--- src/rtl/tiq_pkg.sv ---
// Shared defaults and entry layout for the instruction fetch queue.
// Latency: n/a (types and constants only).
// Backpressure: n/a.
package tiq_pkg;

  // Default instruction word width and queue depth.
  localparam int TIQ_IW    = 8;
  localparam int TIQ_DEPTH = 4;

  // One stored queue entry: second-fetch tag above the instruction word.
  typedef struct packed {
    logic              sf1;
    logic [TIQ_IW-1:0] instr;
  } tiq_entry_t;

endpackage

--- src/rtl/tiq_ptr.sv ---
// Wrap-bit pointer counter for the fetch queue; MSB is the lap (wrap) bit.
// Latency: new pointer value visible the cycle after inc/clr.
// Backpressure: none; the caller only asserts inc when a transfer fires.
module tiq_ptr #(
  parameter int PW = 3
) (
  input  logic          clk,
  input  logic          rst,
  input  logic          clr,
  input  logic          inc,
  output logic [PW-1:0] ptr
);

  logic [PW-1:0] ptr_q;
  logic [PW-1:0] ptr_d;

  // Next pointer: clear wins over increment; natural overflow gives modulo 2*DEPTH.
  always_comb begin
    ptr_d = ptr_q;
    if (clr) begin
      ptr_d = '0;
    end else if (inc) begin
      ptr_d = ptr_q + {{(PW-1){1'b0}}, 1'b1};
    end
  end

  // Pointer register with synchronous reset.
  always_ff @(posedge clk) begin
    if (rst) begin
      ptr_q <= '0;
    end else begin
      ptr_q <= ptr_d;
    end
  end

  assign ptr = ptr_q;

endmodule

--- src/rtl/instr_fetch_queue.sv ---
// Instruction fetch queue: DEPTH-entry circular buffer of {sf1, instr} between fetch and decode.
// Latency: 1 cycle push-to-pop; 0 cycles through the empty-queue bypass when TIQ_BYPASS_EN is defined.
// Backpressure: push_ready = !full (no path from pop_ready); flush discards all entries and same-cycle transfers.
module instr_fetch_queue
  import tiq_pkg::*;
#(
  parameter int IW    = TIQ_IW,
  parameter int DEPTH = TIQ_DEPTH,
  parameter int CW    = $clog2(DEPTH+1)
) (
  input  logic          clk,
  input  logic          rst,
  input  logic          flush,
  input  logic          push_valid,
  output logic          push_ready,
  input  logic [IW-1:0] push_instr,
  input  logic          push_sf1,
  output logic          pop_valid,
  input  logic          pop_ready,
  output logic [IW-1:0] pop_instr,
  output logic          pop_sf1,
  output logic [CW-1:0] count
);

  localparam int AW = $clog2(DEPTH);
  localparam int PW = AW + 1;

  // Entry layout sized by this instance's IW (matches tiq_entry_t at default width).
  typedef struct packed {
    logic          sf1;
    logic [IW-1:0] instr;
  } entry_t;

  logic [PW-1:0] rd_ptr;
  logic [PW-1:0] wr_ptr;
  logic          empty;
  logic          full;
  logic          push_fire;
  logic          pop_fire;
  logic          byp_take;
  entry_t        head;

  entry_t        mem_q [DEPTH];
  entry_t        mem_d [DEPTH];
  logic [CW-1:0] count_q;
  logic [CW-1:0] count_d;

  assign empty = (rd_ptr == wr_ptr);
  assign full  = (rd_ptr[AW-1:0] == wr_ptr[AW-1:0]) && (rd_ptr[AW] != wr_ptr[AW]);
  assign head  = mem_q[rd_ptr[AW-1:0]];

  assign push_ready = !full;

  // Head presentation: stored word when non-empty, optional pass-through when empty, else zeros.
  always_comb begin
    pop_valid = !empty;
    pop_instr = '0;
    pop_sf1   = 1'b0;
    byp_take  = 1'b0;
    if (!empty) begin
      pop_instr = head.instr;
      pop_sf1   = head.sf1;
    end
`ifdef TIQ_BYPASS_EN
    else if (push_valid && !flush && !rst) begin
      pop_valid = 1'b1;
      pop_instr = push_instr;
      pop_sf1   = push_sf1;
      byp_take  = pop_ready;
    end
`endif
  end

  // A bypassed word is consumed directly and never stored; flush kills both sides.
  assign push_fire = push_valid && !full && !byp_take && !flush;
  assign pop_fire  = !empty && pop_ready && !flush;

  // Storage write on an accepted push.
  always_comb begin
    mem_d = mem_q;
    if (push_fire) begin
      mem_d[wr_ptr[AW-1:0]] = '{sf1: push_sf1, instr: push_instr};
    end
  end

  // Storage array; contents are don't-care while not covered by the pointers.
  always_ff @(posedge clk) begin
    mem_q <= mem_d;
  end

  // Occupancy update: flush clears, push-only adds, pop-only removes.
  always_comb begin
    count_d = count_q;
    if (flush) begin
      count_d = '0;
    end else if (push_fire && !pop_fire) begin
      count_d = count_q + {{(CW-1){1'b0}}, 1'b1};
    end else if (pop_fire && !push_fire) begin
      count_d = count_q - {{(CW-1){1'b0}}, 1'b1};
    end
  end

  // Occupancy register with synchronous reset.
  always_ff @(posedge clk) begin
    if (rst) begin
      count_q <= '0;
    end else begin
      count_q <= count_d;
    end
  end

  assign count = count_q;

  tiq_ptr #(.PW(PW)) u_rd (
    .clk (clk),
    .rst (rst),
    .clr (flush),
    .inc (pop_fire),
    .ptr (rd_ptr)
  );

  tiq_ptr #(.PW(PW)) u_wr (
    .clk (clk),
    .rst (rst),
    .clr (flush),
    .inc (push_fire),
    .ptr (wr_ptr)
  );

endmodule

--- config.mk ---
export PLATFORM = ihp-sg13g2
export DESIGN_NAME = instr_fetch_queue
export DESIGN_NICKNAME = d
export VERILOG_FILES = /design/src/rtl/tiq_pkg.sv /design/src/rtl/tiq_ptr.sv /design/src/rtl/instr_fetch_queue.sv
export SDC_FILE = /design/constraint.sdc
export NUM_CORES = 1
export LEC_CHECK = 0
export BUFFER_PORTS_ARGS = -buffer_cell sg13g2_buf_2
export CAP_MARGIN = 10
export CORE_ASPECT_RATIO = 0.9
export CORE_MARGIN = 18
export CORE_UTILIZATION = 52
export CTS_CLUSTER_DIAMETER = 30
export DETAILED_ROUTE_END_ITERATION = 10
export PLACE_DENSITY_LB_ADDON = 0.08
export SKIP_CTS_REPAIR_TIMING = 1
export SLEW_MARGIN = 20
export SYNTH_ARGS = -nofsm -noshare
export SYNTH_HDL_FRONTEND = slang
export SYNTH_SLANG_ARGS = --single-unit
--- constraint.sdc ---
create_clock -name clk -period 1.3 [get_ports clk]
set_clock_uncertainty 0.05 [all_clocks]
set_input_delay 0.13 -clock clk [delete_from_list [all_inputs] [get_ports clk]]
set_output_delay 0.13 -clock clk [all_outputs]
set_load 0.05 [all_outputs]
* Word level (Yosys, flattened, before mapping)
Index checks and enable logic that the tools add are counted.
** Storage, ports and cells
- Flip-flop bits (word level) :: 45
- Logic and storage cells :: 48
- Bits of input ports :: 14
- Output and inout port bits :: 14
** Cells by class
- Magnitude comparators :: 3
- $add $sub $neg :: 4
- Multiplexer cells :: 10
- Reduce and logical (&&, ||, !) cells :: 15
- Eq/ne operators :: 3
- Bitwise operators :: 2
** Operators by type and width (count)
- 36-bit bitwise mux :: 1
- 9-bit 2-to-1 mux :: 3
- 9-bit binary-select mux with 2-bit select :: 1
- 9-bit demux with 2-bit select :: 1
- 3-bit by 1-bit adder with 3-bit output, second input constant :: 3
- 1-bit logical AND :: 8
- 8-bit 2-to-1 mux :: 1
- 3-bit >= comparator, second input constant :: 2
- 3-bit 2-to-1 mux :: 2
- 2-bit NOT with 3-bit output :: 2
- 1-bit logical NOT :: 5
- 3-bit equality test :: 1
- 3-bit by 1-bit < comparator with 1-bit output, second input constant :: 1
- 3-bit by 1-bit subtractor with 3-bit output, second input constant :: 1
- 2-bit equality test :: 1
- 2-bit nonzero test :: 1
- 2-bit OR reduction :: 1
- 1-bit 2-to-1 mux :: 1
- 1-bit != test :: 1

* Logic depth before layout (Yosys ltp)
Gate-level depths: netlist of run 1.
- Depth in word-level cells :: 9
- Depth in mapped cells :: 7
- Gate-level depth less buffers :: 6

* Hierarchy
Synthesis of run 1 repeated with hierarchy kept, for this count alone.
** Unflattened totals
- Cells, all modules :: 176
- Area total of the unflattened synthesis :: 4080.6 um2
** Modules (own cells, without submodules)
- instr_fetch_queue :: instances 1, sequential area each 1910.6 um2, area an instance 3583.4 um2, cells an instance 152
- tiq_ptr :: instances 2, sequential area each 147.0 um2, area an instance 248.6 um2, cells an instance 12

* Worst setup path after synthesis of run 1
OpenSTA, ideal clock, no wires.
- Kind :: register to register
- From :: reg u_rd.ptr_q[0] (netlist: u_rd.ptr[0])
- To :: reg count_q[2] (netlist: count[2])
- Stages on the path, launching flop included :: 8
- Buffers on the path :: 1
- Data arrival time :: 1.355 ns
- Clock period less this slack :: 1.531 ns
- Path slack :: -0.231 ns
- Library setup time :: 0.126 ns
- Required time :: 1.124 ns
- Cells stage by stage :: dfrbpq_1 buf_8 xnor2_1 nand3_1 or2_1 a22oi_1 or3_1 a21oi_1
** Between the ends
- Longest elaborated chain between the ends :: 8
- Elaborated cells between the ends (all ways) :: 15
- Those cells by class :: 2 x eq/ne; 1 x mux; 12 x reduce/logical
** RTL lines
- start: declaration :: line tiq_ptr.sv:14 : logic [PW-1:0] ptr_q;
- start signal: assignment :: line tiq_ptr.sv:32 : ptr_q <= ptr_d;
- 2-bit equality test (*) :: line instr_fetch_queue.sv:49 : assign full = (rd_ptr[AW-1:0] == wr_ptr[AW-1:0]) && (rd_ptr[AW] != wr_ptr[AW]);
- 1-bit logical AND (*) :: line instr_fetch_queue.sv:49
- 1-bit logical NOT (*)
- net push_ready :: line instr_fetch_queue.sv:15 : output logic push_ready,
- 1-bit logical AND (*) (2 in a row) :: line instr_fetch_queue.sv:75 : assign push_fire = push_valid && !full && !byp_take && !flush;
- 1-bit logical NOT :: line instr_fetch_queue.sv:98 : end else if (pop_fire && !push_fire) begin
- 1-bit logical AND :: line instr_fetch_queue.sv:98
- 2-bit nonzero test (no source line)
- end signal: assignment :: line instr_fetch_queue.sv:108 : count_q <= count_d;
- end: declaration :: line instr_fetch_queue.sv:45 : logic [CW-1:0] count_q;
The timed path passes the listed nets; every way through them passes the cells marked *.
A chain may end at the register's enable or synchronous reset.

* Worst setup path in the final report of run 1
- From :: reg u_wr.ptr_q[1] (netlist: u_wr.ptr[1])
- To :: out pop_instr[5]
** Between the ends
- Longest elaborated chain between the ends :: 2
** RTL lines
- start: declaration :: line tiq_ptr.sv:14
- start signal: assignment :: line tiq_ptr.sv:32
- 3-bit equality test :: line instr_fetch_queue.sv:48 : assign empty = (rd_ptr == wr_ptr);
- 8-bit 2-to-1 mux :: line instr_fetch_queue.sv:60 : if (!empty) begin
- end: declaration :: line instr_fetch_queue.sv:20 : output logic [IW-1:0] pop_instr,
Every way passes these cells.

==> results of run 1 <==
==> cell families after synthesis <==
logic type / synth area share, %
AO/OA/AOI/OAI: 1.646
XOR/XNOR: 3.660
buffers and inverters: 3.202
flip-flops: 55.58
multiplexers: 26.49
other: 0.1830
AND/OR/NAND/NOR: 9.241
==> placed cells by master (no fill, tap or decap), types with 3 or more instances in the layout <==
cell type,n
mux2_1,39
buf_1,12
xnor2_1,5
inv_1,7
mux4_1,9
nand3_1,4
dfrbpq_1,42
nor3_2,3
xor2_1,5
buf_4,21
tiehi,45
o21ai_1,4
dfrbpq_2,3
nor2_1,13
buf_8,4
or2_1,3
nand2_1,4
buf_2,25
and2_1,10
==> area by class of cell <==
cell class | count | share of cell area (%)
Inverter | 4 | 0.4405
Multi-Input combinational cell | 108 | 33.48
Clock inverter | 3 | 0.3304
Timing Repair Buffer | 53 | 11.78
Tie cell | 45 | 6.608
Clock buffer | 9 | 2.643
Sequential cell | 45 | 44.71
==> per-layer routing <==
layer / vias up / GRT usage, % / part of all wire (%)
Metal5: - / 0 / 0
Metal4: 0 / 0.3101 / 3.2
Metal3: 42 / 9.439 / 41
Metal2: 648 / 15.91 / 56
Metal1: 782 / - / -
==> stage by stage <==
stage          util [%]  hold WS, ns  total power, W
2_1_floorplan         -       0.2092        0.002411
3_3_place_gp      62.88       0.2512        0.002490
3_5_place_dp      62.88       0.2592        0.002507
4_1_cts           64.90      0.04933        0.003058
5_1_grt           67.91      0.04033        0.003185
6_report          67.91      0.05699        0.003081
==> critical path, cell delays in order, from the launching register on <==
cell,delay (ns)
dfrbpq_2,0.20
xnor2_1,0.15
nand3b_1,0.16
buf_2,0.13
buf_2,0.09
and2_2,0.10
buf_8,0.09
==> cells in the mapped netlist <==
cell type,count
nor3_1,3
nand4_1,1
a21oi_1,2
buf_1,4
nand2_1,5
dfrbpq_1,45
o21ai_1,4
buf_2,1
a22oi_1,1
tiehi,1
xor2_1,5
inv_1,4
and2_1,11
xnor2_1,5
buf_4,3
or3_1,1
nand2b_1,1
or2_1,3
nand3_1,4
nand3b_1,1
buf_8,1
nor2_1,13
mux2_1,39
mux4_1,9
==> sequential cells by signal (all words and copies together), names as in the netlist <==
name      cells
u_rd.ptr      3
u_wr.ptr      3
mem_q        36
count         3
==> worst max path at each step <==
stage / start / to / slack, ns / cells after the start
2_1_floorplan: u_rd.ptr[0] / count[2] / -0.22 / 7
3_3_place_gp: u_wr.ptr[1] / mem_q[14] / 0.08 / 6
3_5_place_dp: u_wr.ptr[1] / mem_q[28] / 0.06 / 6
4_1_cts: u_wr.ptr[2] / pop_instr[7] / -0.21 / 6
5_1_grt: u_wr.ptr[1] / pop_instr[5] / -0.13 / 6
6_report: u_wr.ptr[1] / pop_instr[5] / -0.04 / 6
==> power by group through the flow <==
stage                     logic (W)  clock network, W  registers (W)
final                      0.000367          0.000560        0.00215
after global routing       0.000397          0.000621        0.00217
after CTS                  0.000333          0.000571        0.00215
after detailed placement   0.000330                 0        0.00218
after global placement     0.000319                 0        0.00217
after floorplan            0.000251                 0        0.00216
==> impl_metrics.ini, run 1 <==
[cells_and_area]
layout.cells.non_filler = 267
fillers = 331
antenna_cells = 0
nets = 280
ff_latch_area_mm2 = 0.002210
layout-drive-gt1-share_pct = 21.72
final_cell_area_mm2 = 0.004942
syn2layout_area_growth_pct = 24.61
multi_input_area_mm2 = 0.001655

[yosys]
ys_seq_area_share_pct = 55.58
synth_seq_cells = 45
synth_cell_types = 24
syn-cell-area_mm2 = 0.003966
yosysTopAreaCell = dfrbpq_1
ys_warn_count = 1
synth_cells = 167
ys_top_cells_by_area = dfrbpq_1, mux2_1, mux4_1
synth_top_area_share_pct = 55.58
syn_area_per_cell_um2 = 23.75

[clocking]
cts_tree = done
clkSinkCount = 45
cts_max_level = 3
cts_root_buf = buf_4
clock_latency_ns = 0.24
cts_buffer_depth = 2
numCtsBuffers = 9
clk_pin_slew_worst_paths_ns = 0.05

[die]
io_pins = 28
die_w_um = 128.1
taps = 0
rows = 21
start_util_pct = 54.50
die_h_um = 118.9
core_area_mm2 = 0.007278
dieArea_mm2 = 0.01522

[place]
hpwl_mm = 4.801
portBuffers = 27
place_area_mm2 = 0.004576
dp.cells = 248
globalplace.congestion = 0.4670
dpl_worst_slack_ns = 0.05915

[power_and_ir_drop]
ir_drop_mv = 4.273
power.share.sequential_pct = 69.9
clockPowerShare_pct = 18.2
powerDensity_mw_per_mm2 = 623.3
intPower_w = 0.002562
p_switching_w = 0.0005182
combPwrFrac_pct = 11.9
leakage_nw = 177.7
switching_share_pct = 16.82

[timing]
finalSetupTns_ns = -0.2227
hold_viol_final = 0
min_period_over_period_pct = 102.9
fin_crit_ns = 1.337
relSlewSlack_pct = 92.02
setup_viol = 12
setup_slack_ns = -0.03739
drv_fanout = 0
timing_worst_slew_pin_value_ns = 0.2002
max_freq_mhz = 747.7
rsz0062_at_grt = true
final_max_slew_viol_count = 0

[min_path]
holdCritPathClass = in2reg
min_from = push_instr[1]
min_to = mem_q[19]
whs_path_depth = 2

[setup_path]
rr_endpoint = count[1]
regToRegSetupSlack_ns = -0.01
r2r_cells = 8
cp.required_ns = 1.12
cp_max_fo = 3
worstSetupPathType = reg2out
end_kind = output pin
critPathArrivalTime_ns = 1.16
r2r-start = u_wr.ptr[1]
startpoint_type = flop

[routing]
dr.pass1.iters = 4
route.metal4.wl_um = 215
first_iter_violations = 88
routedLengthmetal2_mm = 3.716
vias = 1472
drc = 0
route.metal3.wl_mm = 2.705
vias_per_cell = 5.513
wirelength_mm = 6.637
ant_nets = 0
wl_per_cell_um = 24.86

[status]
status = finished with violations
violations = negative setup slack

[global_routing]
grt_pass1_wl_mm = 9.900
grt_usage_pct = 6.226
antenna_found_initial = 0
grt_overflow = 0
grt_start_max_net_pins = 9
grt_pass1_vias = 1540

[run]
maxCapViolations = 0
No activity file was read; power rests on OpenSTA's default activity.
==> run 2, diff against run 1 <==
--- a/config.mk
+++ b/config.mk
@@ -9,7 +9,7 @@
 export CAP_MARGIN = 10
 export CORE_ASPECT_RATIO = 0.9
 export CORE_MARGIN = 18
-export CORE_UTILIZATION = 52
+export CORE_UTILIZATION = 54
 export CTS_CLUSTER_DIAMETER = 30
 export DETAILED_ROUTE_END_ITERATION = 10
 export PLACE_DENSITY_LB_ADDON = 0.08
==> constraint.sdc (replaced) <==
create_clock -name clk -period 1.55 [get_ports clk]
set_clock_uncertainty 0.05 [all_clocks]
set_input_delay 0.155 -clock clk [delete_from_list [all_inputs] [get_ports clk]]
set_output_delay 0.155 -clock clk [all_outputs]
set_load 0.05 [all_outputs]
==> impl_metrics.ini, run 2 (synthesis gave the netlist of run 1 again) <==
[die]
core_area_mm2 = 0.007125
rows = 21
taps = 0
dieArea_mm2 = 0.01482
start_util_pct = 55.67
io_pins = 28
die_w_um = 126.3
die_h_um = 117.3

[cells_and_area]
largest_register = mem_q
multi_input_area_mm2 = 0.001628
antenna_cells = 0
largest_reg_flops = 36
ff_latch_area_mm2 = 0.002205
nets = 271
fillers = 335
layout-drive-gt1-share_pct = 15.50
layout_common_cells = dfrbpq_1, tiehi, mux2_1
syn2layout_area_growth_pct = 18.71

[setup_path]
cp_max_fo = 7
cp.required_ns = 1.34
critPathSlowestCell = buf_1
path_cells = buf_1, buf_1, mux4_1, and2_1, buf_2
slowest_delay_ns = 0.25
worstSetupPathType = reg2out
end_kind = output pin
critPathArrivalTime_ns = 1.21
path_common_cell = buf_1
regToRegSetupSlack_ns = 0.20
startpoint_type = flop

[power_and_ir_drop]
leakage_nw = 178.3
combPwrFrac_pct = 10.8
power_w = 0.002554
switching_share_pct = 16.76
p_switching_w = 0.0004281
ir_drop_mv = 5.461
intPower_w = 0.002126
power.share.sequential_pct = 70.7
powerDensity_mw_per_mm2 = 542.5
clockPowerShare_pct = 18.5

[timing]
hold_viol_final = 0
max_freq_mhz = 706.2
rsz0062_at_grt = false
setup_viol = 0
relSlewSlack_pct = 90.37
timing_worst_slew_pin_value_ns = 0.2414
fin_crit_ns = 1.416
min_period_over_period_pct = 91.35
drv_fanout = 0
whs_ns = 0.09892
final_max_slew_viol_count = 0

[global_routing]
grt_start_max_net_pins = 9
antenna_found_initial = 0
grt_overflow = 0
grt_pass1_wl_mm = 9.979
grt_pass1_vias = 1555
grt_usage_pct = 6.074

[routing]
drc = 0
vias = 1369
wirelength_mm = 5.997
ant_nets = 0
dr.pass1.iters = 4
vias_per_cell = 5.306
first_iter_violations = 46
wl_per_cell_um = 23.24

[clocking]
clk_pin_slew_worst_paths_ns = 0.04
cts_max_level = 3
clkSinkCount = 45
clock_latency_ns = 0.22
cts_root_buf = buf_4
cts_buffer_depth = 2
numCtsBuffers = 9
cts_tree = done

[status]
status = completed

[min_path]
holdCritPathClass = in2reg

[place]
hpwl_mm = 4.672
portBuffers = 27
globalplace.congestion = 0.4670

[run]
maxCapViolations = 0
## run 2: cell type report
type | instances | share of cell area, %
Tie cell | 45 | 6.936
Sequential cell | 45 | 46.82
Clock buffer | 9 | 2.775
Inverter | 4 | 0.4624
Clock inverter | 3 | 0.3468
Timing Repair Buffer | 44 | 8.092
Multi-Input combinational cell | 108 | 34.57
## run 2: layer usage
layer   vias up  global-route usage (%)  routed length (um)
Metal5        -                       0                   0
Metal3        8                   9.355                2499
Metal2      600                   15.68                3459
Metal1      761                       -                   -
Metal4        0                       0                  38
## run 2: through the flow
stage                     utilization [%]  cell area [um2]  setup WS [ns]  setup TNS, ns  std cells
after floorplan                         -             4286        0.01930              0        211
after global placement              63.81             4547         0.2327              0        245
after detailed placement            63.81             4547         0.2339              0        245
after CTS                           65.88             4694       -0.02250       -0.04141        257
after global routing                66.08             4708       0.006601              0        258
final                               66.08             4708         0.1340              0        258
## run 2: critical path, delay by kind of cell, from the launching register on
family,cells,cell delay (ns)
multiplexers,1,0.19
AND/OR/NAND/NOR,1,0.08
flip-flops,1,0.20
buffers and inverters,3,0.53
## run 2: power by group through the flow
stage                     clock [W]  sequential, W  combinational (W)
after CTS                  0.000490        0.00181           0.000275
after detailed placement          0        0.00183           0.000273
after global placement            0        0.00182           0.000267
final                      0.000473        0.00181           0.000275
after global routing       0.000539        0.00182           0.000303
after floorplan                   0        0.00181           0.000211
## run 2: worst paths after layout
kind	start	end	depth (start not counted)
worst max register to register	u_wr.ptr[0]	count[2]	7
worst min-delay path	push_instr[7]	mem_q[16]	2
worst min register to register	mem_q[16]	mem_q[16]	1
worst max-delay path	u_rd.ptr[1]	pop_instr[3]	5
==> run 3, diff against run 2 <==
--- a/config.mk
+++ b/config.mk
@@ -10,6 +10,7 @@
 export CORE_ASPECT_RATIO = 0.9
 export CORE_MARGIN = 18
 export CORE_UTILIZATION = 54
+export CTS_BUF_LIST = sg13g2_buf_8
 export CTS_CLUSTER_DIAMETER = 30
 export DETAILED_ROUTE_END_ITERATION = 10
 export PLACE_DENSITY_LB_ADDON = 0.08
==> impl_metrics.ini, run 3 (synthesis gave the netlist of run 1 again) <==
[status]
status = completed

[clocking]
cts_buffer_depth = 2
cts_root_buf = buf_8
numCtsBuffers = 9
clock_latency_ns = 0.17
cts_max_level = 3
clk_pin_slew_worst_paths_ns = 0.03
cts_tree = done
clkSinkCount = 45

[setup_path]
slowest_delay_ns = 0.24
worstSetupPathType = reg2out
critPathArrivalTime_ns = 1.23
path_cells = buf_2, buf_2, mux4_1, and2_1, buf_2
path_delay_family = buffers and inverters
r2r-start = u_wr.ptr[0]
critPathSlowestCell = mux4_1
startpoint_type = flop
regToRegSetupSlack_ns = 0.22
cp_max_fo = 8
rr_endpoint = count[2]
r2r_cells = 6
path_common_cell = buf_2
path_buf_inv = 3
cp.required_ns = 1.34
end_kind = output pin

[run]
maxCapViolations = 0

[routing]
route.metal4.wl_um = 23
ant_nets = 0
dr.max_layer_used = Metal4
drc = 0
vias_per_cell = 5.374
vias = 1381
dr.pass1.iters = 4
wirelength_mm = 6.074
first_iter_violations = 41
wl_per_cell_um = 23.63
routedLengthmetal2_mm = 3.531
route.metal3.wl_mm = 2.519

[cells_and_area]
layout_common_cells = dfrbpq_1, tiehi, mux2_1
fillers = 335
multi_input_area_mm2 = 0.001628
layout-drive-gt1-share_pct = 15.56
nets = 270
largest_register = mem_q
antenna_cells = 0
syn2layout_area_growth_pct = 20.45
ff_latch_area_mm2 = 0.002205
largest_reg_flops = 36

[timing]
relSlewSlack_pct = 90.48
setup_slack_ns = 0.1181
max_freq_mhz = 698.4
final_max_slew_viol_count = 0
setup_viol = 0
drv_fanout = 0
hold_viol_final = 0
rsz0062_at_grt = false
min_period_over_period_pct = 92.38
timing_worst_slew_pin_value_ns = 0.2387
fin_crit_ns = 1.432
finalSetupTns_ns = 0

[die]
start_util_pct = 55.67
dieArea_mm2 = 0.01482
core_area_mm2 = 0.007125
die_w_um = 126.3
io_pins = 28
rows = 21
die_h_um = 117.3
taps = 0

[power_and_ir_drop]
combPwrFrac_pct = 9.7
switching_share_pct = 16.72
powerDensity_mw_per_mm2 = 589.4
p_switching_w = 0.0004708
ir_drop_mv = 3.582
intPower_w = 0.002345
clockPowerShare_pct = 25.9
leakage_nw = 175.7
power_w = 0.002816
power.share.sequential_pct = 64.4

[global_routing]
grt_overflow = 0
grt_usage_pct = 6.177
grt_pass1_wl_mm = 10.07
grt_pass1_vias = 1561
antenna_found_initial = 0
grt_start_max_net_pins = 9

[min_path]
holdCritPathClass = in2reg
min_from = push_instr[2]
min_to = mem_q[11]
whs_path_depth = 2

[place]
dpl_worst_slack_ns = 0.2339
globalplace.congestion = 0.4670
hpwl_mm = 4.672
portBuffers = 27
-- run 3: cell types whose count changed in the layout (fill, tap and decap cells not counted) --
cell	before	now
buf_4	10	0
buf_1	13	12
buf_8	0	9
buf_2	30	31
-- run 3: layer usage --
metal   vias up  global-route usage [%]
Metal4        0                       0
Metal5        -                       0
Metal3        8                   9.525
Metal2      613                   15.94
Metal1      760                       -
-- run 3: per-stage QoR --
stage / cells / instance area (um2) / util [%] / hold slack (ns)
6_report: 257 / 4777 / 67.05 / 0.1496
2_1_floorplan: 211 / 4286 / - / 0.2342
3_3_place_gp: 245 / 4547 / 63.81 / 0.2460
5_1_grt: 257 / 4777 / 67.05 / 0.1412
4_1_cts: 257 / 4776 / 67.02 / 0.1427
3_5_place_dp: 245 / 4547 / 63.81 / 0.2604
-- run 3: area by class of cell --
| class | count | area share, % |
|---|---|---|
| tie cells | 45 | 6.836 |
| clock buffers | 9 | 4.444 |
| flip-flops and latches | 45 | 46.15 |
| inverters | 4 | 0.4558 |
| multi-input cells | 108 | 34.07 |
| clock inverters | 3 | 0.3418 |
| repair buffers | 43 | 7.710 |
-- run 3: worst max path at each step --
stage                start           end  slack (ns)  cells past startpoint
2_1_floorplan  u_rd.ptr[0]      count[2]        0.02                      7
3_3_place_gp   u_wr.ptr[0]     mem_q[28]        0.23                      6
3_5_place_dp   u_rd.ptr[0]  pop_instr[0]        0.23                      5
4_1_cts        u_rd.ptr[0]  pop_instr[0]        0.04                      5
5_1_grt        u_wr.ptr[0]  pop_instr[0]       0.008                      5
6_report       u_rd.ptr[0]  pop_instr[0]        0.12                      5
-- run 3: power by group through the flow --
stage	logic, W	registers (W)	clock network (W)
2_1_floorplan	0.000211	0.00181	0
3_3_place_gp	0.000267	0.00182	0
3_5_place_dp	0.000273	0.00183	0
4_1_cts	0.000275	0.00181	0.000748
5_1_grt	0.000302	0.00182	0.000797
6_report	0.000274	0.00181	0.000729
